### config.mk
export PLATFORM = asap7
export DESIGN_NAME = mem_access_unit
export DESIGN_NICKNAME = d
export VERILOG_FILES = /design/src/rtl/mem_access_unit.sv
export SDC_FILE = /design/constraint.sdc
export NUM_CORES = 1
export LEC_CHECK = 0
export BUFFER_PORTS_ARGS = -buffer_cell BUFx2_ASAP7_75t_R
export CAP_MARGIN = 10
export CORE_ASPECT_RATIO = 0.9
export CORE_MARGIN = 1
export CORE_UTILIZATION = 47
export CORNER = BC
export CTS_CLUSTER_SIZE = 14
export DETAILED_ROUTE_END_ITERATION = 16
export PLACE_DENSITY = 0.78
export SLEW_MARGIN = 20
export SYNTH_ARGS = -nofsm -noshare
export SYNTH_HDL_FRONTEND = slang
export SYNTH_SLANG_ARGS = --single-unit
### constraint.sdc
# times in ps, capacitances in fF
create_clock -name clk -period 158 [get_ports clk]
set_input_delay 15.8 -clock clk [delete_from_list [all_inputs] [get_ports clk]]
set_output_delay 15.8 -clock clk [all_outputs]
set_load 10 [all_outputs]
### src/rtl/mem_access_unit.sv
// Data-memory access unit: issues load/store requests, stalls the pipeline until ack, lane-aligns data.
// Optional macro MEM_MISALIGN_TRAP_EN: misaligned half/word accesses raise misalign_fault instead of being aligned.
module mem_access_unit (
    input  logic        clk,
    input  logic        rst,
    input  logic [31:0] alu_result_mem_in,
    input  logic [31:0] read_data2_mem_in,
    input  logic [2:0]  mem_write_mem_in,
    input  logic [3:0]  mem_read_mem_in,
    output logic        dmem_req,
    output logic        dmem_we,
    output logic [31:0] dmem_addr,
    output logic [31:0] dmem_wdata,
    output logic [3:0]  dmem_wstrb,
    input  logic        dmem_ack,
    input  logic [31:0] dmem_rdata,
    output logic [31:0] load_data_out,
`ifdef MEM_MISALIGN_TRAP_EN
    output logic        busywait,
    output logic        misalign_fault
`else
    output logic        busywait
`endif
);

    typedef enum logic [1:0] {S_IDLE, S_REQ, S_DONE} state_t;

    state_t      r_state;
    state_t      w_next;

    logic        r_we;
    logic [31:0] r_addr;
    logic [31:0] r_wdata;
    logic [3:0]  r_wstrb;
    logic        r_is_load;
    logic [2:0]  r_funct3;
    logic [1:0]  r_lane;
    logic [31:0] r_load_data;

    logic        w_is_store;
    logic        w_pending;
    logic        w_accept;
    logic [1:0]  w_size;
    logic [31:0] w_addr_al;

    function automatic logic [31:0] f_store_data(input logic [1:0] size, input logic [31:0] data);
        case (size)
            2'b00:   f_store_data = {4{data[7:0]}};
            2'b01:   f_store_data = {2{data[15:0]}};
            default: f_store_data = data;
        endcase
    endfunction

    function automatic logic [3:0] f_store_strb(input logic [1:0] size, input logic [1:0] lane);
        case (size)
            2'b00:   f_store_strb = 4'b0001 << lane;
            2'b01:   f_store_strb = lane[1] ? 4'b1100 : 4'b0011;
            default: f_store_strb = 4'b1111;
        endcase
    endfunction

    function automatic logic [31:0] f_load_extend(input logic [2:0] funct3, input logic [1:0] lane,
                                                  input logic [31:0] rdata);
        logic [7:0]  b;
        logic [15:0] h;
        b = rdata[{lane, 3'b000} +: 8];
        h = rdata[{lane[1], 4'b0000} +: 16];
        case (funct3)
            3'b000:  f_load_extend = {{24{b[7]}}, b};
            3'b001:  f_load_extend = {{16{h[15]}}, h};
            3'b100:  f_load_extend = {24'b0, b};
            3'b101:  f_load_extend = {16'b0, h};
            default: f_load_extend = rdata;
        endcase
    endfunction

    // Store takes priority when both enables are set; size of a load comes from funct3[1:0].
    assign w_is_store = mem_write_mem_in[2];
    assign w_pending  = mem_write_mem_in[2] | mem_read_mem_in[3];
    assign w_size     = w_is_store ? mem_write_mem_in[1:0] : mem_read_mem_in[1:0];

    always_comb begin
        w_addr_al = alu_result_mem_in;
        if (w_size == 2'b01)
            w_addr_al[0] = 1'b0;
        else if (w_size[1])
            w_addr_al[1:0] = 2'b00;
    end

`ifdef MEM_MISALIGN_TRAP_EN
    logic w_misaligned;
    assign w_misaligned = ((w_size == 2'b01) && alu_result_mem_in[0]) ||
                          (w_size[1] && (alu_result_mem_in[1:0] != 2'b00));
    assign w_accept     = w_pending && !w_misaligned;
`else
    assign w_accept     = w_pending;
`endif

    always_ff @(posedge clk) begin
        if (rst)
            r_state <= S_IDLE;
        else
            r_state <= w_next;
    end

    always_comb begin
        w_next = r_state;
        case (r_state)
            S_IDLE:  if (w_accept) w_next = S_REQ;
            S_REQ:   if (dmem_ack) w_next = S_DONE;
            S_DONE:  w_next = S_IDLE;
            default: w_next = S_IDLE;
        endcase
    end

    always_comb begin
        busywait       = 1'b0;
        dmem_req       = 1'b0;
`ifdef MEM_MISALIGN_TRAP_EN
        misalign_fault = 1'b0;
`endif
        case (r_state)
            S_IDLE: begin
                busywait = w_accept;
`ifdef MEM_MISALIGN_TRAP_EN
                misalign_fault = w_pending && w_misaligned;
`endif
            end
            S_REQ: begin
                busywait = 1'b1;
                dmem_req = 1'b1;
            end
            default: ;
        endcase
    end

    // Request fields are captured once in IDLE so they stay stable for the whole REQ wait.
    always_ff @(posedge clk) begin
        if (rst) begin
            r_we        <= 1'b0;
            r_addr      <= 32'b0;
            r_wdata     <= 32'b0;
            r_wstrb     <= 4'b0;
            r_is_load   <= 1'b0;
            r_funct3    <= 3'b0;
            r_lane      <= 2'b0;
            r_load_data <= 32'b0;
        end else begin
            if (r_state == S_IDLE && w_accept) begin
                r_we      <= w_is_store;
                r_addr    <= {w_addr_al[31:2], 2'b00};
                r_wdata   <= w_is_store ? f_store_data(w_size, read_data2_mem_in) : 32'b0;
                r_wstrb   <= w_is_store ? f_store_strb(w_size, w_addr_al[1:0]) : 4'b0;
                r_is_load <= !w_is_store;
                r_funct3  <= mem_read_mem_in[2:0];
                r_lane    <= w_addr_al[1:0];
            end
            if (r_state == S_REQ && dmem_ack && r_is_load)
                r_load_data <= f_load_extend(r_funct3, r_lane, dmem_rdata);
        end
    end

    assign dmem_we       = r_we;
    assign dmem_addr     = r_addr;
    assign dmem_wdata    = r_wdata;
    assign dmem_wstrb    = r_wstrb;
    assign load_data_out = r_load_data;

endmodule
==> reports/metrics.yaml, run 1 <==
timing:
  tightest_slew_ps: 57.9
  maxSlewViolCount: 0
  maxSlewHeadroom_pct: 81.9
  setup_ws_ps: -14.5
  period_needed_ps: 173
  rsz0062_at_grt: "true"
  hold_viol_final: 0
  fmax_mhz: 5800
  finalCritPeriodShare_pct: 109
  finalSetupViolations: 95
  skew_ps: 2.59
global_routing:
  grt_first_pass_wirelength_um: 3380
  grt_max_degree: 36
  track_usage_pct: 11.2
  overflow: 0
  first_global_vias: 7133
drt:
  ant_nets: 0
  via_per_inst: 6.77
  first_iter_violations: 172
  wl_um: 2170
  avgRoutedWirePerCell_um: 1.98
  vias: 7411
  drtPass1Iterations: 4
  drc_errors: 0
critical_path:
  critical_path.max_fanout: 16
  end_kind: "flip-flop"
  arrival_ps: 216
  cp-start-kind: "flip-flop"
  required_ps: 201
  crit_type: "reg -> reg"
placed_design:
  io_buffer_count: 206
  place.gp.congestion: 0.567
  pre_cts_ws_ps: -9.94
  place_inst: 944
  hpwl_um: 1550
  placedInstanceArea_um2: 102
floorplan:
  initial_core_util_pct: 47.9
  rows: 46
  dieArea_um2: 233
  fp.dieH_um: 14.6
  io_pins: 209
  die_w_um: 16.0
  core_area_um2: 173
cells_and_area:
  final_util_pct: 66.4
  layout_commonest_cell: "BUFx2"
  diodes: 0
  fin_area_um2: 115
  final_cells: 1094
  layout_common_cells: "BUFx2, INVx1, DFFHQNx1, OA211x2, AND2x2"
  finalNetCount: 1103
  drive_above_1_share_pct: 62.6
  areaGrowthSynthToFinish_pct: 38.8
synth:
  synth_area_per_cell_um2: 0.128
  synth_warnings: 1
  synthFlopType: "DFFHQNx1"
  synth_cell_types: 32
  synthArstFlopShare_pct: 0
  ys_ff_latch: 107
  synthCells: 648
  seq_area_frac_synth_pct: 37.7
  syn_area_um2: 82.8
cts:
  ctsHtreeMaxLevel: 3
  ctsRootBufferMaster: "BUFx4"
  clock_latency_ps: 50
  max-clock-path-buffers: 2
  cts_buffers: 9
  clock_sink_count: 107
  cts_tree: "done"
  clkTransAtPathRegs_ps: 23
power:
  ir_drop_v: 0.00914
  power_density_mw_per_mm2: 26100
  totalPowerFinal_uw: 3000
  p_leak_uw: 0.0745
min_path:
  hp-class: "in -> reg"
status:
  failed_checks: "setup timing"
  run_status: "finished, violations left"
job:
  drv_cap: 0
==> cell usage after synthesis, types with 8 or more instances <==
cell type	count	area (um2)
DFFHQNx1	107	31.2
INVx1	115	5.03
AO221x1	8	1.17
OA21x2	9	0.919
BUFx3	9	0.787
AO21x1	45	3.94
OR2x2	43	3.76
AND3x1	21	1.84
AO32x1	25	2.92
AND2x2	49	4.29
NAND2x1	13	1.14
OA31x2	23	5.03
OA211x2	70	8.16
AO211x2	9	2.10
BUFx2	43	3.13
AOI21x1	26	3.03
==> critical path, stage by stage, from the launching register on <==
cell and delay (ps):
DFFHQNx2 48, INVx1 8, OR4x2 43, BUFx6f 25, AOI21x1 12, OA31x2 24
==> sequential cells by signal, summed over array words and instances, names as in the netlist <==
register       flops
dmem_wdata        32
load_data_out     32
dmem_addr         30
dmem_wstrb         4
r_funct3           3
r_lane             2
r_state            2
dmem_we            1
r_is_load          1
==> path summary, 6_finish.rpt <==
path / startpoint / end / slack, ps / depth (start not counted)
worst min register to register: dmem_wdata[24] / dmem_wdata[24] / 44 / 2
worst max-delay path: r_state[1] / load_data_out[16] / -15 / 5
worst min-delay path: alu_result_mem_in[0] / dmem_wstrb[0] / 3 / 4
worst max register to register: r_state[1] / load_data_out[16] / -15 / 5
==> cell type report <==
| class | count | area [um2] |
|---|---|---|
| sequential | 107 | 31.2 |
| clock inverter | 3 | 0.248 |
| tap | 92 | 2.68 |
| multi-input combinational | 369 | 42.5 |
| timing repair buffer | 392 | 31.0 |
| clock buffer | 13 | 2.14 |
| tie | 2 | 0.0875 |
| inverter | 116 | 5.12 |
| fill | 851 | 58.1 |
==> stage by stage <==
stage	hold WS [ps]	setup TNS, ps
5_1_grt	0.254	-1007
4_1_cts	0.626	-638
3_3_place_gp	38.2	-356
2_1_floorplan	16.7	-478
3_5_place_dp	38.3	-490
6_report	2.53	-637
==> what timing repair did <==
item | 4_1_cts | 5_1_grt
gates resized for setup | 12 | 8
hold endpoints to repair | 80 | 2
endpoints found under the setup margin | 75 | 106
hold buffers | 122 | 2
pin swaps | 36 | 31
gates cloned | 1 | 0
setup buffers | 8 | 1
==> routing by layer <==
layer	GRT usage (%)	routed length, um
M7	0	0
M6	0	0
M5	3.83	110
M4	4.39	251
M3	22.7	1030
M2	23.4	773
==> power by group <==
part | switching [uW] | internal, uW
clock network | 361 | 375
registers | 33.0 | 1120
logic | 611 | 496
==> cells by family after synthesis <==
kind of cell,Yosys count,share of synthesized area [%]
DFF,107,37.7
other,1,0.0528
buffers and inverters,171,11.5
AOI/OAI and AO/OA,226,35.4
and+or+nand+nor,143,15.3
(Power assumes the default switching activity.)
==> run 2: changes to the inputs <==
Settings changed: CORE_UTILIZATION 47 to 50, PLACE_DENSITY 0.78 to 0.79.
Clock period 158 ps to 160 ps, I/O delays scaled along.
==> reports/metrics.yaml, run 2 (synthesis gave the netlist of run 1 again) <==
drt:
  ant_nets: 0  # unchanged
  drc_errors: 0  # unchanged
  avgRoutedWirePerCell_um: 2.06  # +4.2%
  via_per_inst: 6.92  # +2.1%
  wl_um: 2240  # +3.4%
  drtPass1Iterations: 4  # unchanged
  vias: 7511  # +1.3%
  first_iter_violations: 147  # -15%
global_routing:
  first_global_vias: 7339  # +2.9%
  track_usage_pct: 12.0  # +0.84 points
  overflow: 0  # unchanged
  grt_max_degree: 51  # +42%
  grt_first_pass_wirelength_um: 3420  # +1.3%
critical_path:
  cp_common_cell: "OA211x2"
  arrival_ps: 220  # +5 ps
  crit_type: "reg -> reg"
  crit_slowest_cell: "DFFHQNx1"
  crit_buf_inv: 2  # unchanged
  required_ps: 210  # +9 ps
  end_kind: "flip-flop"
  crit_chain: "BUFx3, OA211x2, BUFx6f, OR2x2, OA211x2"
  critical_path.max_fanout: 20  # +4
  cp-start-kind: "flip-flop"
  slowest_delay_ps: 44  # -4 ps
  cpLargestDelayFamily: "compound AO/OA/AOI/OAI gates"
power:
  power_density_mw_per_mm2: 25400  # -2.6%
  p_leak_uw: 0.0755  # +1.4%
  ir_drop_v: 0.00963  # +5.3%
cts:
  cts_buffers: 9  # unchanged
  max-clock-path-buffers: 2  # unchanged
  clock_latency_ps: 51  # about the same
  clkTransAtPathRegs_ps: 25  # +2 ps
  ctsRootBufferMaster: "BUFx4"
  cts_tree: "done"
  clock_sink_count: 107  # unchanged
  ctsHtreeMaxLevel: 3  # unchanged
cells_and_area:
  final_util_pct: 71.9  # +5.4 points
  fin_area_um2: 115  # +0.24%
  layout_common_cells: "BUFx2, INVx1, DFFHQNx1, OA211x2, AND2x2"
  areaGrowthSynthToFinish_pct: 39.1
  final_cells: 1086  # -0.73%
  layout_commonest_cell: "BUFx2"
  finalNetCount: 1099  # -0.36%
  diodes: 0  # unchanged
  n_fill_cell: 730  # -14%
  drive_above_1_share_pct: 63.0  # +0.45 points
timing:
  hold_viol_final: 0  # unchanged
  period_needed_ps: 171  # -1.99 ps
  fmax_mhz: 5860  # +1.2%
  finalSetupViolations: 95  # unchanged
  finalCritPeriodShare_pct: 107  # -2.6 points
  rsz0062_at_grt: "true"
  maxSlewHeadroom_pct: 80.9  # -0.98 points
  setup_ws_ps: -10.5  # +3.98 ps
  skew_ps: 3.39  # +0.797 ps
  maxSlewViolCount: 0  # unchanged
  tightest_slew_ps: 61.1  # +3.14 ps
placed_design:
  place.gp.congestion: 0.597  # +5.3%
  placedInstanceArea_um2: 100  # -1.3%
  place_inst: 928  # -1.7%
  io_buffer_count: 206  # unchanged
  hpwl_um: 1560  # +0.51%
floorplan:
  dieArea_um2: 221  # -5.2%
  rows: 44  # -4.3%
  core_area_um2: 160  # -7.3%
  io_pins: 209  # unchanged
  fp.dieH_um: 14.2  # -2.6%
  initial_core_util_pct: 51.6  # +3.8 points
  die_w_um: 15.6  # -2.7%
status:
  failed_checks: "setup timing"
  run_status: "finished, violations left"
min_path:
  hp-class: "in -> reg"
job:
  drv_cap: 0  # unchanged
## run 2: cell count changes in the layout (fill, tap and decap cells not counted), sizes merged
| cell | previous run | this run |
|---|---|---|
| BUF | 405 | 400 |
| CKINVDC | 0 | 1 |
## run 2: tightest hold or removal path, delay by kind of cell
family / cells / cell delay [ps]
compound gates: 2 / 39
buf+inv: 1 / 12
## run 2: stage by stage
stage	hold slack [ps]	setup WS (ps)	power [uW]	setup TNS, ps
after floorplan	16.9	-12.0	1970	-326
after global placement	31.7	-5.75	2150	-126
after detailed placement	31.8	-7.54	2160	-299
after CTS	0.0942	-7.75	2890	-445
after global routing	0.0477	-14.4	2990	-999
final	1.31	-10.5	2930	-623
## run 2: power by group
group	internal [uW]	switching [uW]
registers	1110	34.5
clock network	299	374
logic	499	613
total	1910	1020
## run 2: layout make-up
cell class                      instances  area (um2)  area share [%]
Multi-Input combinational cell        369        42.5            36.9
Timing Repair Buffer                  388        31.3            27.2
Sequential cell                       107        31.2            27.1
Inverter                              116        5.13            4.45
Tap cell                               88        2.57            2.23
Clock buffer                           12        1.71            1.48
Clock inverter                          4       0.642           0.557
Tie cell                                2      0.0875          0.0759
## run 2: timing repair
action	4_1_cts	5_1_grt
gates cloned	5	5
setup buffers	5	5
resized for setup	22	28
hold buffers	120	2
endpoints found under the setup margin	48	106
pin swaps	31	6
endpoints found under the hold margin	80	2
## run 2: metal layers
| layer | routed length, um | vias to the layer above | track usage [%] | share of wire, % |
|---|---|---|---|---|
| M7 | 0 | - | 0 | 0 |
| M4 | 291 | 134 | 5.15 | 13 |
| M2 | 741 | 3871 | 24.1 | 33 |
| M6 | 0 | 0 | 0 | 0 |
| M5 | 131 | 0 | 4.35 | 5.8 |
| M1 | - | 2907 | - | - |
| M3 | 1080 | 599 | 24.8 | 48 |
## run 2: worst paths after layout
| path | startpoint | to | slack (ps) | cells past startpoint |
|---|---|---|---|---|
| worst max-delay path | r_state[0] | dmem_addr[18] | -11 | 5 |
| worst max register to register | r_state[0] | dmem_addr[18] | -11 | 5 |
| worst min-delay path | dmem_rdata[10] | load_data_out[10] | 1 | 3 |
| worst min register to register | dmem_wdata[26] | dmem_wdata[26] | 45 | 2 |
==> run 3: changes to the inputs <==
Clock period 160 ps to 220 ps, I/O delays scaled along.
==> reports/metrics.yaml, run 3 (synthesis gave the netlist of run 1 again) <==
timing:
  period_needed_ps: 197  # +26.4 ps
  fin_worst_hold_slack_ps: 2.33  # +1.02 ps
  tns_ps: 0  # +623 ps
  skew_ps: 3.57  # +0.177 ps
  fmax_mhz: 5080  # -13%
  maxSlewHeadroom_pct: 76.3  # -4.6 points
  tightest_slew_ps: 75.7  # +14.7 ps
  finalSetupViolations: 0  # -100%
  hold_viol_final: 0  # unchanged
  finalCritPeriodShare_pct: 89.5  # -17 points
  maxSlewViolCount: 0  # unchanged
  rsz0062_at_grt: "false"
power:
  power_switching_uw: 694  # -32%
  power_frac_seq_pct: 39.6  # +0.5 points
  power_frac_comb_pct: 34.0  # -4.0 points
  power_density_mw_per_mm2: 19700  # -22%
  swShare_pct: 33.0  # -1.9 points
  p_int_uw: 1410  # -26%
  clkPwrFrac_pct: 26.4  # +3.4 points
  ir_drop_v: 0.00609  # -37%
  p_leak_uw: 0.0663  # -12%
floorplan:
  fp.dieH_um: 14.2  # unchanged
  io_pins: 209  # unchanged
  dieArea_um2: 221  # unchanged
  core_area_um2: 160  # unchanged
  initial_core_util_pct: 51.6  # unchanged
  rows: 44  # unchanged
  die_w_um: 15.6  # unchanged
cts:
  clkTransAtPathRegs_ps: 23  # -3 ps
  cts_tree: "done"
  clock_latency_ps: 50  # about the same
  cts_hold_buf: 60  # -50%
  clock_sink_count: 107  # unchanged
  max-clock-path-buffers: 2  # unchanged
  ctsHtreeMaxLevel: 3  # unchanged
  cts_buffers: 9  # unchanged
  post-cts-setup-buffers: 0  # -5
  cts-resized-gates: 0  # -100%
  ctsRootBufferMaster: "BUFx4"
cells_and_area:
  areaGrowthSynthToFinish_pct: 29.0
  layout_commonest_cell: "BUFx2"
  finalNetCount: 1024  # -6.8%
  register_area_um2: 31.2  # -0.14%
  multi_input_area_um2: 42.0  # -1.2%
  diodes: 0  # unchanged
  drive_above_1_share_pct: 58.8  # -4.2 points
  n_fill_cell: 757  # +3.7%
  layout_common_cells: "BUFx2, INVx1, DFFHQNx1, OA211x2, AND2x2"
drt:
  drtPass1Iterations: 4  # unchanged
  wl_m3_um: 996  # -7.6%
  first_iter_violations: 172  # +17%
  wl_um: 2080  # -7.1%
  via_per_inst: 7.03  # +1.6%
  drc_errors: 0  # unchanged
  ant_nets: 0  # unchanged
  dr_wl_m4_um: 273  # -6.2%
  avgRoutedWirePerCell_um: 2.06  # -0.25%
  wl_m2_um: 680  # -8.2%
  vias: 7106  # -5.4%
global_routing:
  grt_max_degree: 53  # +3.9%
  grt_first_pass_wirelength_um: 3150  # -7.9%
  grt.m3_usage_pct: 22.1  # -2.7 points
  overflow: 0  # unchanged
  grtUsagem2_pct: 23.5  # -0.62 points
  top_usage_layer: "M2"
  track_usage_pct: 11.1  # -0.91 points
  use_m4_pct: 4.00  # -1.2 points
  first_global_vias: 6597  # -10%
status:
  run_status: "finished clean"
min_path:
  hp-class: "in -> reg"
  min_from: "read_data2_mem_in[7]"
critical_path:
  end_kind: "flip-flop"
  arrival_ps: 246  # +25 ps
  crit_slowest_cell: "OA211x2"
  r2r_slack_ps: 23  # +34 ps
  crit_type: "reg -> reg"
  cp_common_cell: "OA211x2"
  worstReg2RegStart: "r_state[1]"
  slowest_delay_ps: 55  # +11 ps
  worstSetupStartpoint: "r_state[1]"
  critical_path.max_fanout: 30  # +50%
  required_ps: 269  # +59 ps
  crit_chain: "OA211x2, BUFx6f, OR2x2, OA211x2"
  cp-start-kind: "flip-flop"
placed_design:
  place.gp.congestion: 0.580  # -2.9%
  hpwl_um: 1570  # +0.55%
  io_buffer_count: 206  # unchanged
job:
  drv_cap: 0  # unchanged
[run 3: cell count changes in the layout (fill, tap and decap cells not counted), moves of 3 or more]
| cell | before | now |
|---|---|---|
| AND2x2 | 46 | 49 |
| AND2x4 | 4 | 1 |
| BUFx12f | 4 | 0 |
| BUFx2 | 327 | 297 |
| BUFx3 | 31 | 13 |
| BUFx6f | 22 | 4 |
| DFFHQNx1 | 104 | 107 |
| DFFHQNx2 | 3 | 0 |
[run 3: metrics by stage]
step	utilization (%)	cell area (um2)	setup WS, ps	std cells	total power (uW)
detailed placement	60.9	97.7	24.5	905	1540
floorplan	-	82.9	44.6	649	1420
CTS	65.3	105	27.4	981	2090
finish	66.6	107	23.1	1011	2110
global route	66.6	107	20.7	1011	2150
global placement	60.9	97.7	28.7	905	1530
[run 3: worst max-delay path, delay by kind of cell, from the launching register on]
kind / cells / cell delay [ps]
AO/OA/AOI/OAI: 2 / 80
buffers and inverters: 1 / 26
flip-flops: 1 / 54
AND/OR/NAND/NOR: 1 / 24
[run 3: layout make-up]
cell class,instances,share of cell area (%)
sequential,107,29.2
clock buffer,16,2.40
multi-input combinational,369,39.3
tap,88,2.40
inverter,116,4.76
tie,2,0.0819
timing repair buffer,313,21.8
[run 3: routing by layer]
layer | share of wire [%] | vias up
M5 | 6.3 | 0
M4 | 13 | 121
M1 | - | 2758
M3 | 48 | 559
M2 | 33 | 3668
M7 | 0 | -
M6 | 0 | 0
[run 3: power groups by stage]
stage               registers (uW)  clock network (uW)  logic, uW
floorplan                      856                   0        561
CTS                            834                 558        702
global placement               862                   0        670
detailed placement             863                   0        676
global route                   837                 578        738
finish                         834                 556        716
[run 3: path summary, 6_finish.rpt]
path | endpoint | cells past startpoint
setup / recovery | dmem_addr[6] | 4
hold reg to reg | dmem_wdata[27] | 2
hold / removal | dmem_wdata[15] | 3
setup reg to reg | dmem_addr[6] | 4
